## src/rtl/light_pwm_ramp_driver_if.sv

```systemverilog
// light_pwm_ramp_driver_if: lamp level and enable in, PWM drive and ramp status out
interface light_pwm_ramp_driver_if #(parameter int PWM_BITS = 8);
    logic [2:0] I;
    logic en;
    logic pwm_out;
    logic [PWM_BITS-1:0] duty;
    logic ramping;
    logic at_target;
    modport master(output I, en, input pwm_out, duty, ramping, at_target);
    modport slave(input I, en, output pwm_out, duty, ramping, at_target);
endinterface

```

## src/rtl/light_pwm_ramp_driver.sv

```systemverilog
// light_pwm_ramp_driver: maps lamp level to a PWM duty and ramps the applied duty toward it at period boundaries
module light_pwm_ramp_driver #(
    parameter int PWM_BITS = 8,
    parameter int RAMP_PERIODS = 2,
    parameter int STEP = 16
) (
    input logic clk,
    input logic rst,
    light_pwm_ramp_driver_if.slave bus
);
    localparam int MAX = 2**PWM_BITS - 1;
    localparam int PW = $clog2(RAMP_PERIODS + 1);
    typedef enum logic [1:0] {IDLE, UP, DOWN} state_t;
    state_t state, ns;
    logic [PWM_BITS-1:0] cnt, target;
    logic [PW-1:0] per_cnt;
    logic [2:0] i_q;
    logic boundary, step_pt;
    logic [PWM_BITS:0] t9, d9, diff_up, diff_dn, mu, md, n9, stp;
    always_comb begin
        boundary = cnt == PWM_BITS'(MAX);
        step_pt = boundary && per_cnt == PW'(RAMP_PERIODS - 1);
        target = !bus.en ? '0 : i_q == 3'd7 ? PWM_BITS'(MAX) : {i_q, {(PWM_BITS-3){1'b0}}};
        stp = (PWM_BITS+1)'(STEP);
        t9 = {1'b0, target};
        d9 = {1'b0, bus.duty};
        diff_up = t9 - d9;
        diff_dn = d9 - t9;
        mu = diff_up > stp ? stp : diff_up;
        md = diff_dn > stp ? stp : diff_dn;
        // disable drops the duty straight to zero; otherwise step only at step points
        n9 = !bus.en ? '0 : !step_pt ? d9 : t9 > d9 ? d9 + mu : d9 - md;
        ns = n9 == t9 ? IDLE : n9 < t9 ? UP : DOWN;
    end
    always_ff @(posedge clk) begin
        if (rst) begin
            cnt <= '0;
            per_cnt <= '0;
            i_q <= '0;
            bus.duty <= '0;
            bus.pwm_out <= 1'b0;
            state <= IDLE;
            bus.ramping <= 1'b0;
            bus.at_target <= 1'b1;
        end else begin
            cnt <= cnt + 1'b1;
            if (boundary) per_cnt <= step_pt ? '0 : per_cnt + 1'b1;
            i_q <= bus.I;
            bus.pwm_out <= bus.en && cnt < bus.duty;
            bus.duty <= n9[PWM_BITS-1:0];
            state <= ns;
            bus.ramping <= ns != IDLE;
            bus.at_target <= ns == IDLE;
        end
    end
endmodule

```

## src/flat_wrapper.sv

```systemverilog
// flat-port wrapper written by rule: the top's interface ports become plain ports
module light_pwm_ramp_driver_flat 
#(
    parameter int PWM_BITS = 8,
    parameter int RAMP_PERIODS = 2,
    parameter int STEP = 16
)
  (clk, rst, bus_I, bus_en, bus_pwm_out, bus_duty, bus_ramping, bus_at_target);
  light_pwm_ramp_driver_if #(.PWM_BITS(PWM_BITS)) bus_i ();
  input logic clk;
  input logic rst;
  input wire logic [$bits(bus_i.I)-1:0] bus_I;
  input wire logic [$bits(bus_i.en)-1:0] bus_en;
  output wire logic [$bits(bus_i.pwm_out)-1:0] bus_pwm_out;
  output wire logic [$bits(bus_i.duty)-1:0] bus_duty;
  output wire logic [$bits(bus_i.ramping)-1:0] bus_ramping;
  output wire logic [$bits(bus_i.at_target)-1:0] bus_at_target;
  assign bus_i.I = bus_I;
  assign bus_i.en = bus_en;
  assign bus_pwm_out = bus_i.pwm_out;
  assign bus_duty = bus_i.duty;
  assign bus_ramping = bus_i.ramping;
  assign bus_at_target = bus_i.at_target;
  light_pwm_ramp_driver #(.PWM_BITS(PWM_BITS), .RAMP_PERIODS(RAMP_PERIODS), .STEP(STEP)) u_core (.clk(clk), .rst(rst), .bus(bus_i));
endmodule
```

## config.mk

```make
export PLATFORM = ihp-sg13g2
export DESIGN_NAME = light_pwm_ramp_driver_flat
export DESIGN_NICKNAME = d
export VERILOG_FILES = /design/src/rtl/light_pwm_ramp_driver_if.sv /design/src/rtl/light_pwm_ramp_driver.sv /design/src/flat_wrapper.sv
export SDC_FILE = /design/constraint.sdc
export NUM_CORES = 1
export LEC_CHECK = 0
export BUFFER_PORTS_ARGS = -buffer_cell sg13g2_buf_2
export CORE_ASPECT_RATIO = 0.8
export CORE_MARGIN = 35
export CORE_UTILIZATION = 56
export CTS_CLUSTER_SIZE = 4
export DETAILED_ROUTE_END_ITERATION = 12
export PLACE_DENSITY = 0.76
export SYNTH_ARGS = -nofsm -noshare
export SYNTH_HDL_FRONTEND = slang
export SYNTH_SLANG_ARGS = --single-unit
```

## constraint.sdc

```tcl
create_clock -name clk -period 4.47 [get_ports clk]
set_input_delay 0.2235 -clock clk [delete_from_list [all_inputs] [get_ports clk]]
set_output_delay 0.2235 -clock clk [all_outputs]
set_load 0.02 [all_outputs]
```

==> flow_summary.ini, run 1 <==
[sta]
min_period_ns = 2.509
setup_viol = 0
slew_viol_final = 0
relSlewSlack_pct = 71.44
worst_pin_slew_ns = 0.7162
grt_setup_unrepaired = false
fin_skew_ns = 0.01468
tns_ns = 0
period_share_pct = 56.13
hold_viol = 0
fmax_mhz = 398.6
drv_fanout = 0

[setup_path]
path_buf_inv = 0
r2r-start = u_core.i_q[2]
critPathRequiredTime_ns = 4.56
cp_max_fo = 8
cp_slowest_cell = nand4_1
worst_ep_arrival_time_ns = 2.60
max_stage_delay_ns = 0.39
r2r_cells = 12
path_cells = nand4_1 > a21o_1 > nand3_1 > nand4_1 > nor3_1 > a21o_2 > a22oi_1 > a21o_1 > nor3_1 > a22oi_1 > o21ai_1 > and2_1
reg2reg_to = u_core.bus.at_target
rrSetupSlack_ns = 1.96
path_class = flop to flop
worstSetupEndpointType = flop
start_kind = flop
critPathTopFamily = simple AND/OR/NAND/NOR gates

[pwr]
switching_share_pct = 17.76
cellLeakagePower_uw = 0.1222
power_frac_clock_pct = 20.7
finalPower_uw = 425.0
power_frac_comb_pct = 9.4
switching_power_uw = 75.46
p_seq_share_pct = 70.0
irDropWorstVdd_mv = 1.896
power_density_mw_per_mm2 = 109.7
p_int_uw = 349.4

[final_layout]
post-route-util_pct = 68.63
fin_nets = 320
diodes = 0
final_cell_mix = nor2_1 (36), nand2_1 (26), dfrbpq_1 (24), tiehi (24)
area_growth_pct = 10.91
multi_input_area_mm2 = 0.002116
fin_cells = 312
register_area_mm2 = 0.001176
fillers = 307
layout_commonest_cell = nor2_1
drive_gt1_share_pct = 7.692

[detailed_routing]
avgRoutedWirePerCell_um = 22.33
ant_nets = 0
vias_per_cell = 6.218
drtIter0Drc = 100
drtPass1Iterations = 4
drcViolationCount = 0
wl_um = 6968
vias = 1940

[floorplanning]
die_w_um = 158.3
io-pin-count = 17
row_count = 17
die_area_mm2 = 0.02226
fp.coreArea_mm2 = 0.005645
dieHeight_um = 140.6
taps = 0
initial_utilization_pct = 61.88

[outcome]
outcome = completed

[logic_synthesis]
yosysSeqAreaShare_pct = 33.67
netlist_area_mm2 = 0.003493
ys_top_cells_by_area = dfrbpq_1 (34%), nor2_1 (7.5%), xnor2_1 (6.2%)
synthMuxAreaShare_pct = 0
synth_comb_area_leader = simple AND/OR/NAND/NOR gates
synth_cell_type_count = 28
synth_cells = 267
synth_seq_cells = 24
yosysTopAreaCell = dfrbpq_1
synth_xor_area_share_pct = 7.481
ys_warn_count = 1
synth-main-ff-cell = dfrbpq_1
synth_area_per_cell_um2 = 13.08
synth_top_area_share_pct = 33.67
synth-simple-area-share_pct = 33.15
synth-compound-area-share_pct = 19.94

[clocking]
clk_latency_ns = 0.20
post-cts-setup-buffer-count = 0
cts_resized = 0
tritoncts = built
cts_root_buffer = buf_4
htreeDepth = 2
cts_hold_buffers = 0
max-clock-path-buffers = 2
clkTransAtPathRegs_ns = 0.06
cts_sinks = 24
cts_buffers = 5

[grt]
grt_usage_pct = 4.256
grt_pass1_wl_um = 11250
gr-total-overflow = 0
antenna_found_initial = 0
grt_pass1_vias = 1953
grt_max_degree = 9

[placed_design]
portBuffers = 16
dp_cells = 307
gp_congestion = 0.4716
hpwl_um = 5608

[hold_path]
hp-start = bus_I[1]
min_path_cells = 2
hold_end = u_core.i_q[1]
hp-class = input pin to flop

[job]
cap_violations = 0
-- per-stage QoR --
step,hold WS [ns],area [µm²],setup slack (ns)
6_report,0.1833,3874,1.961
5_1_grt,0.1683,3874,1.837
4_1_cts,0.1741,3874,2.011
3_3_place_gp,0.2808,3801,1.968
2_1_floorplan,0.2675,3660,2.464
3_5_place_dp,0.2975,3801,1.918
-- flip-flops by register name (all words and copies together), names as in the netlist --
| signal | cells |
|---|---|
| u_core.i_q | 3 |
| u_core.per_cnt | 2 |
| u_core.bus.ramping | 1 |
| u_core.bus.at_target | 1 |
| u_core.bus.pwm_out | 1 |
| u_core.bus.duty | 8 |
| u_core.cnt | 8 |
-- worst register-to-register path, stage by stage (launching register included) --
cell and delay [ns]:
dfrbpq_1 0.27, nand4_1 0.40, a21o_1 0.22, nand3_1 0.05, nand4_1 0.25, nor3_1 0.17, a21o_2 0.16, a22oi_1 0.19
a21o_1 0.18, nor3_1 0.15, a22oi_1 0.11, o21ai_1 0.15, and2_1 0.12
-- final cells by class --
| class | instances | area share [%] |
|---|---|---|
| Sequential cell | 24 | 30.35 |
| Clock buffer | 5 | 1.874 |
| Tie cell | 24 | 4.496 |
| Timing Repair Buffer | 31 | 6.557 |
| Inverter | 15 | 2.108 |
| Multi-Input combinational cell | 213 | 54.61 |
-- Yosys cell counts (all sizes together), types with 6 or more instances --
library cell and n:
dfrbpq 24, nand2b 6, nor4 7, a221oi 7, nor2b 7, buf 14, nor2 36, a21o 11
nand4 6, inv 15, xnor2 15, a22oi 10, nand2 26, nor3 10, nand3 8, o21ai 19
a21oi 19
-- per-layer routing --
| layer | track usage, % | share of wire (%) | vias up | wire, µm |
|---|---|---|---|---|
| Metal4 | 0 | 2.1 | 3 | 143 |
| Metal2 | 10.24 | 54 | 875 | 3783 |
| Metal1 | - | - | 1020 | - |
| Metal5 | 0 | 0.16 | - | 11 |
| Metal3 | 7.067 | 43 | 42 | 3030 |
-- power groups by stage --
stage / Combinational, µW / Clock, µW / Sequential, µW
after floorplan: 29.8 / 0 / 300
after global placement: 37.9 / 0 / 301
after detailed placement: 38.4 / 0 / 301
after CTS: 38.5 / 89.7 / 297
after global routing: 43.9 / 97.1 / 297
final: 39.8 / 87.9 / 297
-- how the worst max path moves through the flow --
stage,start,endpoint,slack [ns],depth (start not counted)
global placement,bus_en,u_core.bus.at_target,1.97,15
detailed placement,bus_en,u_core.bus.at_target,1.92,15
CTS,u_core.i_q[2],u_core.bus.at_target,2.01,12
finish,u_core.i_q[2],u_core.bus.at_target,1.96,12
floorplan,u_core.bus.duty[1],u_core.bus.at_target,2.46,12
global route,u_core.i_q[2],u_core.bus.at_target,1.84,12
-- logic make-up after synthesis --
kind of cell    after synthesis
compound gates               66
other cells                   1
buf+inv                      29
flops                        24
simple gates                129
xor+xnor                     18
(Power assumes the default switching activity.)
==> run 2: changes to the inputs <==
==> constraint.sdc (replaced) <==
create_clock -name clk -period 2.5 [get_ports clk]
set_input_delay 0.125 -clock clk [delete_from_list [all_inputs] [get_ports clk]]
set_output_delay 0.125 -clock clk [all_outputs]
set_load 0.02 [all_outputs]
==> flow_summary.ini, run 2 (synthesis results as in run 1) <==
[grt]
gr-total-overflow = 0
antenna_found_initial = 0
grt_max_degree = 9
grt_usage_pct = 4.194
grt_pass1_wl_um = 10940
grt_pass1_vias = 1921

[setup_path]
worst_ep_arrival_time_ns = 2.38
cp_max_fo = 8
path_class = flop to flop
worstSetupEndpointType = flop
start_kind = flop
critPathRequiredTime_ns = 2.59

[job]
cap_violations = 0

[floorplanning]
die_area_mm2 = 0.02226
initial_utilization_pct = 61.88
row_count = 17
dieHeight_um = 140.6
taps = 0
die_w_um = 158.3
fp.coreArea_mm2 = 0.005645
io-pin-count = 17

[final_layout]
post-route-util_pct = 69.05
layout_top_registers = u_core.bus.duty: 8 flops, u_core.cnt: 8 flops, u_core.i_q: 3 flops
diodes = 0
layout_commonest_cell = nor2_1
fin_nets = 323
fillers = 306
final_cell_mix = nor2_1 (36), nand2_1 (26), dfrbpq_1 (24), tiehi (24)
drive_gt1_share_pct = 7.937
area_growth_pct = 11.58
fin_cells = 315
stdcell_area_mm2 = 0.003897

[detailed_routing]
wl_um = 6966
wl_metal3_um = 3146
metal4WireLength_um = 262
wl_metal2_um = 3539
ant_nets = 0
vias = 1953
vias_per_cell = 6.200
drtPass1Iterations = 4
drtIter0Drc = 100
drcViolationCount = 0
avgRoutedWirePerCell_um = 22.11

[hold_path]
hp-class = input pin to flop

[clocking]
post-cts-setup-buffer-count = 0
max-clock-path-buffers = 2
clk_latency_ns = 0.20
cts_hold_buffers = 0
htreeDepth = 2
clkTransAtPathRegs_ns = 0.05
cts_root_buffer = buf_4
cts_buffers = 5
cts_resized = 0
cts_sinks = 24
tritoncts = built

[sta]
relSlewSlack_pct = 83.23
fmax_mhz = 437.4
grt_setup_unrepaired = false
fin_skew_ns = 0.01187
hold_viol = 0
tns_ns = 0
worst_pin_slew_ns = 0.4204
drv_fanout = 0
min_period_ns = 2.286
setup_viol = 0
period_share_pct = 91.44
slew_viol_final = 0

[placed_design]
dp_cells = 310
gp_congestion = 0.4713
place_area_mm2 = 0.003825
portBuffers = 16
hpwl_um = 5511

[pwr]
power_density_mw_per_mm2 = 194.3
irDropWorstVdd_mv = 2.786
cellLeakagePower_uw = 0.1206

[outcome]
outcome = completed
## run 2: report_power, final
group / total (µW) / switching, µW / internal, µW
Sequential: 532 / 6.50 / 525
Combinational: 69.7 / 44.1 / 25.5
Clock: 156 / 81.7 / 73.8
## run 2: final timing paths
| check | slack (ns) | cells after the start | startpoint | to |
|---|---|---|---|---|
| worst max-delay path | 0.21 | 12 | u_core.i_q[1] | u_core.bus.at_target |
| worst min-delay path | 0.09 | 2 | bus_I[2] | u_core.i_q[2] |
| worst max register to register | 0.21 | 12 | u_core.i_q[1] | u_core.bus.at_target |
| worst min register to register | 0.30 | 2 | u_core.per_cnt[1] | u_core.per_cnt[1] |
## run 2: stage by stage
| stage | setup slack (ns) | total power [µW] | hold WS [ns] |
|---|---|---|---|
| final | 0.2140 | 757.2 | 0.08532 |
| after global routing | 0.08371 | 781.5 | 0.06878 |
| after CTS | 0.2645 | 763.6 | 0.07657 |
| after detailed placement | 0.2651 | 605.7 | 0.2846 |
| after global placement | 0.2531 | 605.7 | 0.2788 |
| after floorplan | 0.4942 | 590.2 | 0.1809 |
## run 2: area by class of cell
class,count,area (µm²),share of cell area (%)
Timing Repair Buffer,34,277.6,7.123
Sequential cell,24,1176,30.17
Clock buffer,5,72.58,1.862
Tie cell,24,174.2,4.469
Inverter,15,81.65,2.095
Multi-Input combinational cell,213,2116,54.28
## run 2: layer usage
layer | vias up | global-route usage [%] | part of all wire, %
Metal5 | - | 0.04863 | 0.24
Metal2 | 873 | 9.569 | 51
Metal1 | 1025 | - | -
Metal4 | 2 | 0.07908 | 3.8
Metal3 | 53 | 7.276 | 45
## run 2: worst max-delay path, cell delays in order (launching register included)
cell and delay (ns):
dfrbpq_1 0.27, nand2_1 0.14, xnor2_1 0.22, nor2_1 0.07
a221oi_1 0.29, nor3_1 0.09, a21o_2 0.17, a22oi_1 0.26
and4_1 0.22, o21ai_1 0.12, xnor2_1 0.14, a21o_1 0.13
and2_1 0.07
==> run 3: changes to the inputs <==
--- a/config.mk
+++ b/config.mk
@@ -6,12 +6,14 @@
 export NUM_CORES = 1
 export LEC_CHECK = 0
 export BUFFER_PORTS_ARGS = -buffer_cell sg13g2_buf_2
+export CELL_PAD_IN_SITES_DETAIL_PLACEMENT = 1
+export CELL_PAD_IN_SITES_GLOBAL_PLACEMENT = 1
 export CORE_ASPECT_RATIO = 0.8
 export CORE_MARGIN = 35
-export CORE_UTILIZATION = 56
+export CORE_UTILIZATION = 47
 export CTS_CLUSTER_SIZE = 4
 export DETAILED_ROUTE_END_ITERATION = 12
-export PLACE_DENSITY = 0.76
+export PLACE_DENSITY = 0.82
 export SYNTH_ARGS = -nofsm -noshare
 export SYNTH_HDL_FRONTEND = slang
 export SYNTH_SLANG_ARGS = --single-unit
==> constraint.sdc (replaced) <==
create_clock -name clk -period 2.5 [get_ports clk]
set_input_delay 0.25 -clock clk [delete_from_list [all_inputs] [get_ports clk]]
set_output_delay 0.25 -clock clk [all_outputs]
set_load 0.02 [all_outputs]
==> flow_summary.ini, run 3 (synthesis results as in run 1) <==
[placed_design]
gp_congestion = 0.4788
portBuffers = 16
dp_cells = 312
hpwl_um = 6848

[sta]
period_share_pct = 92.36
setup_viol = 0
tns_ns = 0
fmax_mhz = 433.1
min_period_ns = 2.309
slew_viol_final = 0
worst_pin_slew_ns = 0.4208
fin_skew_ns = 0.005485
drv_fanout = 0
grt_setup_unrepaired = false
relSlewSlack_pct = 83.22
hold_viol = 0

[pwr]
power_density_mw_per_mm2 = 194.4
cellLeakagePower_uw = 0.1636
irDropWorstVdd_mv = 1.512

[final_layout]
fin_cells = 319
diodes = 0
drive_gt1_share_pct = 8.464
area_growth_pct = 12.52
fillers = 529
final_cell_mix = nor2_1 (36), nand2_1 (26), tiehi (24), dfrbpq_1 (23), buf_1 (21)
layout_commonest_cell = nor2_1
fin_nets = 327
layout_top_registers = u_core.bus.duty: 8 flops, u_core.cnt: 8 flops, u_core.i_q: 3 flops

[floorplanning]
taps = 0
row_count = 19
initial_utilization_pct = 50.66
die_w_um = 166.4
die_area_mm2 = 0.02448
io-pin-count = 17
fp.coreArea_mm2 = 0.006895
dieHeight_um = 147.1

[detailed_routing]
drcViolationCount = 0
vias = 2023
ant_nets = 0
avgRoutedWirePerCell_um = 26.24
wl_um = 8369
vias_per_cell = 6.342
drtPass1Iterations = 4
drtIter0Drc = 119

[setup_path]
path_cells = nand2b_1 > o21ai_1 > a21oi_1 > a22oi_1 > nand2_1 > a21o_2 > a22oi_1 > and4_1 > o21ai_1 > xnor2_1 > a21o_1 > and2_1
rrSetupSlack_ns = 0.19
critPathRequiredTime_ns = 2.58
max_stage_delay_ns = 0.26
path_class = flop to flop
cp_max_fo = 8
start_kind = flop
critPathTopFamily = compound AO/OA/AOI/OAI gates
cp_slowest_cell = dfrbpq_1
path_buf_inv = 0
worst_ep_arrival_time_ns = 2.39
worstSetupEndpointType = flop

[clocking]
max-clock-path-buffers = 2
cts_sinks = 24
cts_buffers = 5
clk_latency_ns = 0.20
cts_root_buffer = buf_4
tritoncts = built
htreeDepth = 2
cts_hold_buffers = 0
clkTransAtPathRegs_ns = 0.05

[grt]
antenna_found_initial = 0
grt_pass1_vias = 2088
grt_usage_pct = 4.501
grt_max_degree = 9
grt_pass1_wl_um = 13200
gr-total-overflow = 0

[hold_path]
hp-class = input pin to flop

[job]
cap_violations = 0

[outcome]
outcome = completed
==> run 3: cell count changes in the layout (fill, tap and decap cells not counted) <==
cell      delta
dfrbpq_1     -1
or2_1        -1
dfrbpq_2     +1
buf_1        +4
or2_2        +1
==> run 3: timing repair <==
action	CTS	global route
setup buffers	0	2
setup endpoints to repair	0	2
gates resized for setup	0	3
==> run 3: layer usage <==
layer / routed length, µm / global-route usage, % / share of wire (%) / vias up
Metal3: 3904 / 7.547 / 47 / 47
Metal1: - / - / - / 1037
Metal5: 20 / 0 / 0.24 / -
Metal4: 252 / 0 / 3.0 / 2
Metal2: 4192 / 10.81 / 50 / 937
==> run 3: final timing paths <==
path | from | endpoint | cells past startpoint
max reg2reg | u_core.bus.duty[5] | u_core.bus.at_target | 12
min reg2reg | u_core.per_cnt[1] | u_core.per_cnt[1] | 2
min | bus_I[2] | u_core.i_q[2] | 2
max | u_core.bus.duty[5] | u_core.bus.at_target | 12
==> run 3: area by class of cell <==
| cell class | instances | area (µm²) | area share [%] |
|---|---|---|---|
| Clock buffer | 5 | 72.58 | 1.847 |
| Multi-Input combinational cell | 213 | 2117 | 53.88 |
| Inverter | 15 | 81.65 | 2.078 |
| Timing Repair Buffer | 38 | 306.6 | 7.802 |
| Tie cell | 24 | 174.2 | 4.432 |
| Sequential cell | 24 | 1178 | 29.96 |
==> run 3: per-stage QoR <==
| step | utilization, % | hold WS (ns) | cell area [µm²] | total power [µW] | worst slack, ns |
|---|---|---|---|---|---|
| floorplan | - | 0.2675 | 3660 | 590.2 | 0.4942 |
| global placement | 55.66 | 0.2836 | 3837 | 607.9 | 0.1946 |
| detailed placement | 55.66 | 0.2970 | 3837 | 609.9 | 0.1250 |
| CTS | 56.71 | 0.1994 | 3910 | 763.0 | 0.1525 |
| global route | 57.00 | 0.1905 | 3930 | 786.3 | 0.003715 |
| finish | 57.00 | 0.2053 | 3930 | 763.8 | 0.1911 |
==> run 3: power breakdown <==
part	switching [µW]	total [µW]	internal [µW]
Clock	84.0	158	73.9
Sequential	7.11	533	526
Combinational	46.5	73.1	26.5
